### src/rtl/vcc_tokenizer.sv
// Streaming C lexer: one source byte per cycle in, one classified token per handshake out,
// terminated by a single EOF token carrying the total byte count.
module vcc_tokenizer #(
  parameter int unsigned MAX_LEN = 8,
  parameter int unsigned POS_W   = 16
) (
  input  logic                         clk,
  input  logic                         rst,
  input  logic                         in_valid,
  output logic                         in_ready,
  input  logic [7:0]                   in_data,
  input  logic                         in_last,
  output logic                         out_valid,
  input  logic                         out_ready,
  output logic [1:0]                   out_kind,
  output logic [8*MAX_LEN-1:0]         out_str,
  output logic [$clog2(MAX_LEN+1)-1:0] out_len,
  output logic [31:0]                  out_num,
  output logic [POS_W-1:0]             out_pos,
  output logic                         err,
  output logic [POS_W-1:0]             err_pos
);

  localparam int unsigned LenW = $clog2(MAX_LEN + 1);
  localparam int unsigned StrW = 8 * MAX_LEN;
  localparam int unsigned ExtW = (StrW > 48) ? StrW : 48;

  localparam logic [1:0] KindRsv   = 2'd0;
  localparam logic [1:0] KindIdent = 2'd1;
  localparam logic [1:0] KindNum   = 2'd2;
  localparam logic [1:0] KindEof   = 2'd3;

  typedef enum logic [2:0] {
    StScan, StIdent, StNum, StPunct2, StFlush, StEoft, StDone, StErr
  } state_e;

  typedef enum logic [1:0] {PendIdent, PendNum, PendPunct} pend_e;

  typedef enum logic [2:0] {SelIdent, SelNum, SelChar, SelPair, SelEof} sel_e;

  function automatic logic is_alpha(input logic [7:0] c);
    return (c >= 8'h61 && c <= 8'h7a) || (c >= 8'h41 && c <= 8'h5a) || c == 8'h5f;
  endfunction

  function automatic logic is_digit(input logic [7:0] c);
    return c >= 8'h30 && c <= 8'h39;
  endfunction

  function automatic logic is_space(input logic [7:0] c);
    return c == 8'h20 || c == 8'h09 || c == 8'h0a || c == 8'h0d;
  endfunction

  function automatic logic is_punct1(input logic [7:0] c);
    return c inside {8'h2b, 8'h2d, 8'h2a, 8'h2f, 8'h28, 8'h29, 8'h3b,
                     8'h7b, 8'h7d, 8'h2c, 8'h26, 8'h5b, 8'h5d};
  endfunction

  function automatic logic is_punct2(input logic [7:0] c);
    return c inside {8'h3d, 8'h21, 8'h3c, 8'h3e};
  endfunction

  // Text is zero-padded past its length, so a full-width compare is exact.
  function automatic logic is_kw(input logic [StrW-1:0] s);
    logic [ExtW-1:0] x;
    x = ExtW'(s);
    return x == ExtW'(48'h0000_0074_6e69)    // int
        || x == ExtW'(48'h6e72_7574_6572)    // return
        || x == ExtW'(48'h0000_0000_6669)    // if
        || x == ExtW'(48'h0000_6573_6c65)    // else
        || x == ExtW'(48'h0000_0072_6f66)    // for
        || x == ExtW'(48'h0065_6c69_6877)    // while
        || x == ExtW'(48'h666f_657a_6973);   // sizeof
  endfunction

  state_e            state_q, state_d;
  pend_e             pend_q, pend_d;
  logic [POS_W-1:0]  pos_q, pos_d, tok_pos_q, tok_pos_d, err_pos_q, err_pos_d;
  logic [StrW-1:0]   text_q, text_d;
  logic [LenW-1:0]   len_q, len_d;
  logic [31:0]       acc_q, acc_d;
  logic              err_q, err_d;
  logic              live_q;

  logic              out_valid_q;
  logic [1:0]        out_kind_q;
  logic [StrW-1:0]   out_str_q;
  logic [LenW-1:0]   out_len_q;
  logic [31:0]       out_num_q;
  logic [POS_W-1:0]  out_pos_q;

  logic              step, emit;
  sel_e              sel;
  logic [7:0]        e_char;
  logic [POS_W-1:0]  e_cpos;
  logic [1:0]        tok_kind;
  logic [StrW-1:0]   tok_str;
  logic [LenW-1:0]   tok_len;
  logic [31:0]       tok_num;
  logic [POS_W-1:0]  tok_pos;

  // The whole lexer freezes while the output register holds a token.
  assign step = live_q && !rst && !out_valid_q;

  always_comb begin
    state_d   = state_q;
    pend_d    = pend_q;
    pos_d     = pos_q;
    tok_pos_d = tok_pos_q;
    text_d    = text_q;
    len_d     = len_q;
    acc_d     = acc_q;
    err_d     = err_q;
    err_pos_d = err_pos_q;
    in_ready  = 1'b0;
    emit      = 1'b0;
    sel       = SelEof;
    e_char    = 8'h00;
    e_cpos    = tok_pos_q;

    unique case (state_q)
      StScan: begin
        in_ready = step;
        if (step && in_valid) begin
          pos_d       = pos_q + POS_W'(1);
          tok_pos_d   = pos_q;
          text_d      = '0;
          text_d[7:0] = in_data;
          len_d       = LenW'(1);
          if (is_space(in_data)) begin
            state_d = in_last ? StEoft : StScan;
          end else if (is_alpha(in_data)) begin
            pend_d  = PendIdent;
            state_d = in_last ? StFlush : StIdent;
          end else if (is_digit(in_data)) begin
            acc_d   = 32'(in_data - 8'h30);
            pend_d  = PendNum;
            state_d = in_last ? StFlush : StNum;
          end else if (is_punct1(in_data)) begin
            emit    = 1'b1;
            sel     = SelChar;
            e_char  = in_data;
            e_cpos  = pos_q;
            state_d = in_last ? StEoft : StScan;
          end else if (is_punct2(in_data)) begin
            pend_d  = PendPunct;
            state_d = in_last ? StFlush : StPunct2;
          end else begin
            err_d     = 1'b1;
            err_pos_d = pos_q;
            state_d   = StErr;
          end
        end
      end

      StIdent: begin
        in_ready = step && (is_alpha(in_data) || is_digit(in_data));
        if (step && in_valid) begin
          if (is_alpha(in_data) || is_digit(in_data)) begin
            if (len_q == LenW'(MAX_LEN)) begin
              err_d     = 1'b1;
              err_pos_d = pos_q;
              state_d   = StErr;
            end else begin
              for (int unsigned i = 0; i < MAX_LEN; i++) begin
                if (len_q == LenW'(i)) text_d[8*i +: 8] = in_data;
              end
              len_d   = len_q + LenW'(1);
              pos_d   = pos_q + POS_W'(1);
              state_d = in_last ? StFlush : StIdent;
            end
          end else begin
            emit    = 1'b1;
            sel     = SelIdent;
            state_d = StScan;
          end
        end
      end

      StNum: begin
        in_ready = step && is_digit(in_data);
        if (step && in_valid) begin
          if (is_digit(in_data)) begin
            acc_d   = acc_q * 32'd10 + 32'(in_data - 8'h30);
            pos_d   = pos_q + POS_W'(1);
            state_d = in_last ? StFlush : StNum;
          end else begin
            emit    = 1'b1;
            sel     = SelNum;
            state_d = StScan;
          end
        end
      end

      StPunct2: begin
        in_ready = step && (in_data == 8'h3d);
        if (step && in_valid) begin
          if (in_data == 8'h3d) begin
            emit    = 1'b1;
            sel     = SelPair;
            pos_d   = pos_q + POS_W'(1);
            state_d = in_last ? StEoft : StScan;
          end else if (text_q[7:0] == 8'h21) begin
            err_d     = 1'b1;
            err_pos_d = tok_pos_q;
            state_d   = StErr;
          end else begin
            emit    = 1'b1;
            sel     = SelChar;
            e_char  = text_q[7:0];
            state_d = StScan;
          end
        end
      end

      StFlush: begin
        if (step) begin
          state_d = StEoft;
          case (pend_q)
            PendIdent: begin
              emit = 1'b1;
              sel  = SelIdent;
            end
            PendNum: begin
              emit = 1'b1;
              sel  = SelNum;
            end
            default: begin
              if (text_q[7:0] == 8'h21) begin
                err_d     = 1'b1;
                err_pos_d = tok_pos_q;
                state_d   = StErr;
              end else begin
                emit   = 1'b1;
                sel    = SelChar;
                e_char = text_q[7:0];
              end
            end
          endcase
        end
      end

      StEoft: begin
        if (step) begin
          emit    = 1'b1;
          sel     = SelEof;
          state_d = StDone;
        end
      end

      StDone, StErr: ;
    endcase
  end

  always_comb begin
    tok_kind = KindRsv;
    tok_str  = '0;
    tok_len  = '0;
    tok_num  = '0;
    tok_pos  = tok_pos_q;
    case (sel)
      SelIdent: begin
        tok_kind = is_kw(text_q) ? KindRsv : KindIdent;
        tok_str  = text_q;
        tok_len  = len_q;
      end
      SelNum: begin
        tok_kind = KindNum;
        tok_num  = acc_q;
      end
      SelChar: begin
        tok_str[7:0] = e_char;
        tok_len      = LenW'(1);
        tok_pos      = e_cpos;
      end
      SelPair: begin
        tok_str[7:0]  = text_q[7:0];
        tok_str[15:8] = 8'h3d;
        tok_len       = LenW'(2);
      end
      default: begin
        tok_kind = KindEof;
        tok_pos  = pos_q;
      end
    endcase
  end

  always_ff @(posedge clk) begin
    if (rst) begin
      state_q     <= StScan;
      pend_q      <= PendIdent;
      pos_q       <= '0;
      tok_pos_q   <= '0;
      text_q      <= '0;
      len_q       <= '0;
      acc_q       <= '0;
      err_q       <= 1'b0;
      err_pos_q   <= '0;
      live_q      <= 1'b0;
      out_valid_q <= 1'b0;
      out_kind_q  <= '0;
      out_str_q   <= '0;
      out_len_q   <= '0;
      out_num_q   <= '0;
      out_pos_q   <= '0;
    end else begin
      state_q   <= state_d;
      pend_q    <= pend_d;
      pos_q     <= pos_d;
      tok_pos_q <= tok_pos_d;
      text_q    <= text_d;
      len_q     <= len_d;
      acc_q     <= acc_d;
      err_q     <= err_d;
      err_pos_q <= err_pos_d;
      live_q    <= 1'b1;
      if (emit) begin
        out_valid_q <= 1'b1;
        out_kind_q  <= tok_kind;
        out_str_q   <= tok_str;
        out_len_q   <= tok_len;
        out_num_q   <= tok_num;
        out_pos_q   <= tok_pos;
      end else if (out_valid_q && out_ready) begin
        out_valid_q <= 1'b0;
      end
    end
  end

  assign out_valid = out_valid_q;
  assign out_kind  = out_kind_q;
  assign out_str   = out_str_q;
  assign out_len   = out_len_q;
  assign out_num   = out_num_q;
  assign out_pos   = out_pos_q;
  assign err       = err_q;
  assign err_pos   = err_pos_q;

endmodule
### config.mk
export PLATFORM = ihp-sg13g2
export DESIGN_NAME = vcc_tokenizer
export DESIGN_NICKNAME = d
export VERILOG_FILES = /design/src/rtl/vcc_tokenizer.sv
export SDC_FILE = /design/constraint.sdc
export NUM_CORES = 1
export LEC_CHECK = 0
export BUFFER_PORTS_ARGS = -buffer_cell sg13g2_buf_2
export CAP_MARGIN = 20
export CORE_AREA = 18 18 246 249
export CTS_CLUSTER_DIAMETER = 50
export DETAILED_ROUTE_END_ITERATION = 6
export DIE_AREA = 0 0 264 267
export PLACE_DENSITY = 0.95
export SKIP_CTS_REPAIR_TIMING = 1
export SLEW_MARGIN = 40
export SYNTH_ARGS = -nofsm -noshare
export SYNTH_HDL_FRONTEND = slang
export SYNTH_SLANG_ARGS = --single-unit
### constraint.sdc
create_clock -name clk -period 5.4 [get_ports clk]
set_input_delay 0.81 -clock clk [delete_from_list [all_inputs] [get_ports clk]]
set_output_delay 0.81 -clock clk [all_outputs]
set_load 0.01 [all_outputs]
==> impl_metrics.tcl, run 1 <==
set metrics [dict create \
    grt.total_usage_pct 13.7 \
    htree_levels 3 \
    cp_num_buf_inv 6 \
    worst_pin_slew_ns 0.860 \
    wirelength_um 74900 \
    grt_setup_unrepaired "no" \
    worst_path_max_delay_cell "nor4_1" \
    root_buffer "buf_8" \
    die_h_um 267 \
    fillers 2213 \
    switching_share_pct 17.6 \
    p_sw_uw 950 \
    power_leakage_nw 1110 \
    diodes 0 \
    highest_layer "Metal5" \
    cellPowerDensity_mw_per_mm2 143 \
    worstSetupPathType "input port to flip-flop" \
    nets 2722 \
    crit_arrival_ns 3.61 \
    yosys-top-cells-area "dfrbpq_1 40%, nor2_1 6.9%, a21oi_1 5.3%, a22oi_1 5.0%, buf_1 4.6%" \
    path_cells "buf_2, buf_1, buf_1, o21ai_1, and3_1, or2_1, nor2_1, nor2b_1, a21oi_1, nor4_1, buf_1, buf_1, buf_1, nand2_1, a21oi_1" \
    die-area_mm2 0.0705 \
    relSlewSlack_pct 65.7 \
    wl_metal4_um 8690 \
    core_area_mm2 0.0516 \
    final_util_pct 73.2 \
    path_depth 15 \
    clk_pin_slew_ns 0.02 \
    numCtsBuffers 51 \
    holdPathStages 2 \
    synthCells 2338 \
    setup_viol_count_final 0 \
    grt_max_degree 9 \
    p_comb_share_pct 6.0 \
    initial_utilization_pct 64.5 \
    seqPwrFrac_pct 52.1 \
    drv_fanout 0 \
    synth_top_area_share_pct 40.3 \
    drive_gt1_share_pct 8.81 \
    syn2layout_area_growth_pct 13.5 \
    clkSinkCount 274 \
    clock.fmax_mhz 293 \
    dpl_cell_area_mm2 0.0351 \
    drtIter0Drc 1676 \
    die_w_um 264 \
    fin_crit_ns 3.42 \
    ios 150 \
    port_buffers 149 \
    well_tap_count 0 \
    drv_cap 0 \
    wl_metal2_um 37900 \
    ant_nets 0 \
    syn_avg_cell_area_um2 14.2 \
    r2r_start "acc_q[6]" \
    grt_overflow_total 0 \
    setup_ws_ns 1.98 \
    wl_per_cell_um 27.4 \
    wl_metal3_um 28200 \
    antenna_found_initial 0 \
    reg2regPathDepth 16 \
    cts_buffer_depth 3 \
    fin_crit_sh_pct 63.3 \
    routabilityCongestion 0.520 \
    crit_top_cell "buf_1" \
    cellInternalPower_mw 4.44 \
    crit_start "in_data[1]" \
    dp_worst_setup_slack_ns 1.76 \
    hpwl_um 55800 \
    hp-start "out_num[28]" \
    worst_setup_path_end_kind "flip-flop" \
    drv_slew 0 \
    avgViaCountPerCell 6.73 \
    yosysWarnings 1 \
    cp_top_family "simple AND/OR/NAND/NOR gates" \
    cts_tree "built" \
    crit_path_max_fanout 8 \
    synth-seq-cells 274 \
    ir_drop_mv 4.10 \
    clk_latency_ns 0.33 \
    hold_viol 0 \
    p_clk_share_pct 42.0 \
    yosysSeqAreaShare_pct 40.3 \
    synth_area_mm2 0.0333 \
    fin_area_mm2 0.0378 \
    synthDistinctLibCells 40 \
    fp-row-count 60 \
    yosysTopAreaCell "dfrbpq_1" \
    via_count 18405 \
    outcome "finished, final reports clean" \
    dr.pass1.iters 7 \
    grt_first_pass_wirelength_um 118000 \
    max_stage_delay_ns 0.71 \
    final.setup.tns_ns 0 \
    drc 0 \
    final_cell_mix "316 x nor2_1, 274 x dfrbpq_1, 274 x tiehi" \
    cp-start-kind "input port" \
    layout_commonest_cell "nor2_1" \
    clock_skew_ns 0.0204 \
    grt_pass1_vias 17305 \
    min_path_type "flip-flop to flip-flop" \
    crit_required_ns 5.59 \
]
-- layout make-up --
| type | count | area, um^2 | share of cell area (%) |
|---|---|---|---|
| multi-input combinational | 1699 | 16500 | 43.7 |
| sequential | 274 | 13400 | 35.5 |
| timing repair buffer | 349 | 2800 | 7.42 |
| clock buffer | 64 | 2620 | 6.93 |
| tie | 274 | 1990 | 5.26 |
| inverter | 60 | 330 | 0.874 |
| clock inverter | 16 | 103 | 0.274 |
-- worst register-to-register path, delay by kind of cell (launching register included) --
kind	cells	stage delay (ns)
DFF	1	0.27
AOI/OAI and AO/OA	7	1.42
buffers and inverters	2	0.41
and+or+nand+nor	5	0.66
xor gates and xnor gates	2	0.45
-- worst paths after layout --
kind	end	slack, ns
hold reg to reg	out_num[28]	0.30
hold / removal	out_num[28]	0.30
setup reg to reg	acc_q[29]	2.03
setup / recovery	err_pos[10]	1.98
-- per-layer routing --
metal	GRT usage [%]	up-vias
Metal1	-	8662
Metal2	36.8	8448
Metal3	17.8	1270
Metal4	2.14	25
Metal5	0	-
-- cells in the mapped netlist (all sizes together) --
cell    count
a21o       29
tiehi       1
and3       19
nor2b      42
nand3      65
inv        60
nor4       37
or2        38
a21oi     197
buf       304
a221oi     27
nand3b     15
nand2b     62
a22oi     152
nor2      318
xnor2      73
xor2       40
nand2     212
nand4      31
dfrbpq    274
o21ai     130
nor3       79
and4       12
and2       56
or4         7
or3        11
mux2       47
-- registers in the layout, indices dropped and copies added, names as in the netlist, 2 cells and up --
name	flops
acc_q	32
err_pos	16
len_q	4
out_kind	2
out_len	4
out_num	32
out_pos	16
out_str	64
pend_q	2
pos_q	16
state_q	3
text_q	64
tok_pos_q	16
-- power groups by stage --
stage                     clock network (mW)  logic [mW]  registers [mW]
after CTS                               2.26       0.311            2.81
after global routing                    2.35       0.353            2.81
after global placement                     0       0.295            2.83
final                                   2.26       0.321            2.81
after detailed placement                   0       0.305            2.83
after floorplan                            0       0.219            2.83
-- per-stage QoR --
step | hold WS [ns] | std cells | total power [mW]
after global placement | 0.289 | 2656 | 3.12
after detailed placement | 0.291 | 2656 | 3.13
final | 0.302 | 2736 | 5.39
after global routing | 0.316 | 2736 | 5.51
after floorplan | 0.270 | 2611 | 3.05
after CTS | 0.304 | 2736 | 5.38
-- cell families (layout without fill, tap and decap cells) --
kind of cell	after synthesis	count (layout)	synth area share, %
AND/OR/NAND/NOR	1004	1004	25.9
AO/OA/AOI/OAI	535	535	16.2
buffers and inverters	364	489	10.0
flip-flops	274	274	40.3
XOR/XNOR	113	113	4.93
multiplexers	47	47	2.56
other	1	274	0.0218
Power figures use the tool's default switching activity.
==> run 2: changes to the inputs <==
Settings changed: ABC_AREA from default to 1, CORE_AREA 18 18 246 249 to 18 18 251 254, DIE_AREA 0 0 264 267 to 0 0 269 272, PLACE_DENSITY 0.95 to 0.89.
Clock period 5.4 ns to 2.8 ns, I/O delays scaled along.
==> run 2 against run 1 <==
The run now ends with negative setup slack unresolved. Final area shrank 2.6%. Area after synthesis shrank 13%. Final cell count grew 2.4%. Global-route usage shrank 2.2 points. Via count shrank 10%. Combinational power grew to 8.7 times the previous value. First-iteration DRC count shrank 26%. Flip-flop and latch count is the same. Worst hold slack lost 0.0023 ns. Wire length shrank 11%. Clock power grew 91%. Sequential share of layout area grew 0.99 points. Critical path type is now flip-flop to flip-flop. Largest cell class is now sequential cells. Largest power group unchanged.
==> impl_metrics.tcl, run 2 <==
set metrics [dict create \
    cp_top_family "simple AND/OR/NAND/NOR gates" \
    wirelength_um 66700 \
    hp-start "out_num[15]" \
    switching_share_pct 26.0 \
    drive_gt1_share_pct 13.0 \
    synth-seq-cells 274 \
    initial_utilization_pct 53.1 \
    worst_r2r_endpoint "acc_q[21]" \
    seqPwrFrac_pct 46.6 \
    port_buffers 149 \
    synthTopCellsByCount "293 x a21oi_1, 274 x dfrbpq_1, 266 x nand2_1, 219 x nor2_1, 202 x o21ai_1" \
    well_tap_count 0 \
    syn2layout_area_growth_pct 27.2 \
    crit_required_ns 3.00 \
    ios 150 \
    worst_setup_path_end_kind "flip-flop" \
    grt.total_usage_pct 11.5 \
    reg2regPathDepth 35 \
    die_h_um 272 \
    routabilityCongestion 0.536 \
    syn_avg_cell_area_um2 14.0 \
    ir_drop_mv 11.2 \
    grt_overflow_total 0 \
    cellPowerDensity_mw_per_mm2 363 \
    ant_nets 0 \
    cp_num_buf_inv 16 \
    synth_top_area_share_pct 46.4 \
    drtIter0Drc 1244 \
    p_sw_mw 3.47 \
    cts_buffer_depth 3 \
    yosys-top-cells-area "dfrbpq_1 46%, a21oi_1 9.2%, nand2_1 6.7%, o21ai_1 6.3%, nor2_1 5.5%" \
    fillers 2617 \
    fin_crit_ns 3.27 \
    r2r_setup_slack_ns -0.47 \
    seq_area_mm2 0.0134 \
    grt_first_pass_wirelength_um 103000 \
    outcome "complete, but fails checks" \
    multiInputGateArea_mm2 0.0131 \
    root_buffer "buf_8" \
    die_w_um 269 \
    clock_skew_ns 0.0167 \
    yosysTopAreaCell "dfrbpq_1" \
    via_count 16498 \
    fin_crit_sh_pct 117 \
    crit_start "acc_q[4]" \
    fin_area_mm2 0.0368 \
    clock.fmax_mhz 306 \
    numCtsBuffers 50 \
    drv_slew 0 \
    setup_ws_ns -0.472 \
    core_area_mm2 0.0544 \
    crit_arrival_ns 3.47 \
    synth_area_mm2 0.0289 \
    nets 2791 \
    avgViaCountPerCell 5.89 \
    fp-row-count 62 \
    ys.flop_type "dfrbpq_1" \
    dr.pass1.iters 5 \
    synthDistinctLibCells 35 \
    htree_levels 3 \
    path_depth 35 \
    drc 0 \
    die-area_mm2 0.0732 \
    grt_setup_unrepaired "yes" \
    clk_latency_ns 0.32 \
    max_stage_delay_ns 0.21 \
    drv_cap 0 \
    cellInternalPower_mw 9.88 \
    antenna_found_initial 0 \
    cp-start-kind "flip-flop" \
    p_comb_share_pct 21.0 \
    crit_path_max_fanout 6 \
    r2r_start "acc_q[4]" \
    hold_viol 0 \
    failed_checks "negative setup slack" \
    p_clk_share_pct 32.4 \
    wl_per_cell_um 23.8 \
    power_mw 13.4 \
    min_path_type "flip-flop to flip-flop" \
    grt_max_degree 9 \
    relSlewSlack_pct 82.5 \
    yosysSeqAreaShare_pct 46.4 \
    power_leakage_nw 1330 \
    final_util_pct 67.6 \
    setup_viol_count_final 9 \
    crit_top_cell "buf_1" \
    diodes 0 \
    layout_commonest_cell "buf_1" \
    drv_fanout 0 \
    final_cell_mix "402 x buf_1, 285 x a21oi_1, 274 x tiehi" \
    cp-endpoint "acc_q[21]" \
    cts_tree "built" \
    worst_pin_slew_ns 0.438 \
    synthCells 2066 \
    dpl_cell_area_mm2 0.0335 \
    synth.most_common_cell "a21oi_1" \
    worstSetupPathType "flip-flop to flip-flop" \
    worst_path_max_delay_cell "dfrbpq_2" \
    final.setup.tns_ns -3.05 \
    clkSinkCount 274 \
    clk_pin_slew_ns 0.03 \
    grt_pass1_vias 15609 \
    hpwl_um 51100 \
    yosysWarnings 1 \
]
## run 2: cell type report
| cell class | instances | area share, % |
|---|---|---|
| Clock buffer | 64 | 7.12 |
| Clock inverter | 12 | 0.247 |
| Inverter | 170 | 2.58 |
| Multi-Input combinational cell | 1431 | 35.7 |
| Sequential cell | 274 | 36.5 |
| Tie cell | 274 | 5.40 |
| Timing Repair Buffer | 577 | 12.4 |
## run 2: logic make-up after synthesis
| group | Yosys count | share of synthesized area (%) |
|---|---|---|
| DFF | 274 | 46.4 |
| AOI/OAI and AO/OA | 573 | 18.6 |
| buffers and inverters | 360 | 8.76 |
| and+or+nand+nor | 783 | 22.4 |
| xor gates and xnor gates | 75 | 3.76 |
| other | 1 | 0.0251 |
## run 2: metal layers
layer	global-route usage, %	up-vias	wire length, um
Metal5	0	-	23
Metal2	30.1	7433	34400
Metal3	16.9	799	27300
Metal4	0.608	4	5030
Metal1	-	8262	-
## run 2: power groups by stage
stage                     Sequential [mW]  Combinational [mW]  Clock (mW)
after global placement               6.25                2.58           0
final                                6.22                2.80        4.32
after floorplan                      6.19                1.64           0
after global routing                 6.26                3.10        4.49
after detailed placement             6.26                2.70           0
after CTS                            6.23                2.73        4.34
## run 2: how the worst min path moves through the flow
stage	depth (start not counted)	end
after floorplan	2	text_q[63]
after global placement	2	out_num[13]
after detailed placement	2	out_num[29]
after CTS	3	out_valid
after global routing	3	out_valid
final	2	out_num[15]
## run 2: metrics by stage
step | hold slack [ns] | setup WS (ns) | cells
floorplan | 0.265 | -0.137 | 2339
detailed placement | 0.293 | -0.427 | 2675
global placement | 0.287 | -0.196 | 2673
finish | 0.300 | -0.472 | 2802
CTS | 0.276 | -0.452 | 2751
global route | 0.275 | -0.759 | 2802
## run 2: worst min-delay path: stages, from the launching register on
cell      delay, ns
dfrbpq_1       0.17
nand2_1        0.04
a21oi_1        0.05
==> run 3: changes to the inputs <==
--- a/config.mk
+++ b/config.mk
@@ -10,7 +10,8 @@
 export CAP_MARGIN = 20
-export CORE_AREA = 18 18 251 254
+export CORE_AREA = 18 18 249 252
+export CTS_BUF_LIST = sg13g2_buf_4
 export CTS_CLUSTER_DIAMETER = 50
 export DETAILED_ROUTE_END_ITERATION = 6
-export DIE_AREA = 0 0 269 272
-export PLACE_DENSITY = 0.89
+export DIE_AREA = 0 0 267 270
+export PLACE_DENSITY = 0.9
 export SKIP_CTS_REPAIR_TIMING = 1
==> constraint.sdc (replaced) <==
create_clock -name clk -period 2.8 [get_ports clk]
set_input_delay 0.56 -clock clk [delete_from_list [all_inputs] [get_ports clk]]
set_output_delay 0.56 -clock clk [all_outputs]
set_load 0.01 [all_outputs]
==> run 3 against run 2 <==
The flow still finishes with violations (negative setup slack). Non-clock buffer count is 13 higher. Die area is 1.5% lower. Final cell count is 0.54% higher. Wire length is 1.9% lower. Register-to-register slack worse by 0.06 ns. Clock skew is 0.0033 ns higher. Clock power is 58% lower. Fmax is 1.7% lower. Largest power group unchanged.
==> impl_metrics.tcl, run 3 (synthesized netlist as in run 2, its figures left out) <==
set metrics [dict create \
    crit_path_max_fanout 6 \
    grt.total_usage_pct 11.4 \
    crit_arrival_ns 3.61 \
    worst_r2r_endpoint "acc_q[31]" \
    final_util_pct 66.5 \
    setup_ws_ns -0.529 \
    grt_overflow_total 0 \
    drive_gt1_share_pct 13.5 \
    clk_latency_ns 0.41 \
    clk_pin_slew_ns 0.05 \
    cts_tree "built" \
    fillers 2660 \
    relSlewSlack_pct 84.0 \
    fin_crit_ns 3.33 \
    place_inst 2702 \
    grt_pass1_vias 15472 \
    failed_checks "negative setup slack" \
    multiInputGateArea_mm2 0.0132 \
    hpwl_um 51800 \
    worst_pin_slew_ns 0.402 \
    drtIter0Drc 1131 \
    port_buffers 149 \
    dp_worst_setup_slack_ns -0.399 \
    layout_commonest_cell "buf_1" \
    final_cell_mix "404 x buf_1, 279 x a21oi_1, 274 x tiehi" \
    worst_path_max_delay_cell "dfrbpq_2" \
    ios 150 \
    core_area_mm2 0.0531 \
    cts_buffer_depth 3 \
    fin_crit_sh_pct 119 \
    ir_drop_mv 4.75 \
    root_buffer "buf_4" \
    diodes 0 \
    drv_slew 0 \
    well_tap_count 0 \
    clock.fmax_mhz 300 \
    max_stage_delay_ns 0.23 \
    wirelength_um 65400 \
    die-area_mm2 0.0721 \
    numCtsBuffers 51 \
    fin_cells 2817 \
    cp-start-kind "flip-flop" \
    fp-row-count 61 \
    grt_first_pass_wirelength_um 101000 \
    dr.pass1.iters 5 \
    grt_setup_unrepaired "yes" \
    worstSetupPathType "flip-flop to flip-flop" \
    r2r_setup_slack_ns -0.53 \
    grt_max_degree 9 \
    hold_viol 0 \
    drv_fanout 0 \
    clock_skew_ns 0.0200 \
    crit_start "acc_q[4]" \
    routabilityCongestion 0.539 \
    ant_nets 0 \
    setup_viol_count_final 8 \
    nets 2805 \
    initial_utilization_pct 54.5 \
    drc 0 \
    cellPowerDensity_mw_per_mm2 305 \
    reg2regPathDepth 37 \
    antenna_found_initial 0 \
    min_path_type "flip-flop to flip-flop" \
    via_count 16306 \
    crit_top_cell "nand2_2" \
    clkSinkCount 274 \
    outcome "complete, but fails checks" \
    worst_setup_path_end_kind "flip-flop" \
    crit_required_ns 3.08 \
    cp-endpoint "acc_q[31]" \
    drv_cap 0 \
    r2r_start "acc_q[4]" \
    htree_levels 3 \
    final.setup.tns_ns -2.82 \
    power_mw 10.8 \
    seq_area_mm2 0.0134 \
    power_leakage_nw 1290 \
    die_h_um 270 \
    wl_per_cell_um 23.2 \
    die_w_um 267 \
    avgViaCountPerCell 5.79 \
    syn2layout_area_growth_pct 22.1 \
]
## run 3: metrics by stage
stage / hold WS [ns] / area (um^2)
2_1_floorplan: 0.265 / 31000
3_3_place_gp: 0.287 / 33800
3_5_place_dp: 0.294 / 33800
4_1_cts: 0.310 / 34900
5_1_grt: 0.311 / 35300
6_report: 0.306 / 35300
## run 3: where the power goes
group	internal, mW	switching [mW]
Sequential	5.93	0.258
Clock	0.807	0.998
Combinational	0.913	1.86
## run 3: how the worst min path moves through the flow
stage,end,startpoint,cells after the start
final,err,err,2
after global routing,out_valid,out_ready,3
after CTS,out_num[6],out_num[6],2
after detailed placement,out_num[5],out_num[5],2
after global placement,out_num[13],out_num[13],2
after floorplan,text_q[63],text_q[63],2
## run 3: worst max-delay path: cells and delay by family (launching register included)
family / cells / cell delay (ns)
xor+xnor: 2 / 0.27
buf+inv: 4 / 0.33
simple gates: 29 / 2.26
flops: 1 / 0.23
compound gates: 2 / 0.12
## run 3: cell type report
class / instances / area share, %
sequential: 274 / 38.0
clock inverter: 21 / 0.555
tie: 274 / 5.63
clock buffer: 57 / 2.34
timing repair buffer: 590 / 13.4
inverter: 170 / 2.69
multi-input combinational: 1431 / 37.3
## run 3: routing by layer
metal   vias up  global-route usage [%]  routed length [um]
Metal5        -                       0                  63
Metal1     8268                       -                   -
Metal2     7266                    29.9               34200
Metal3      756                    16.7               26600
Metal4       16                   0.666                4600
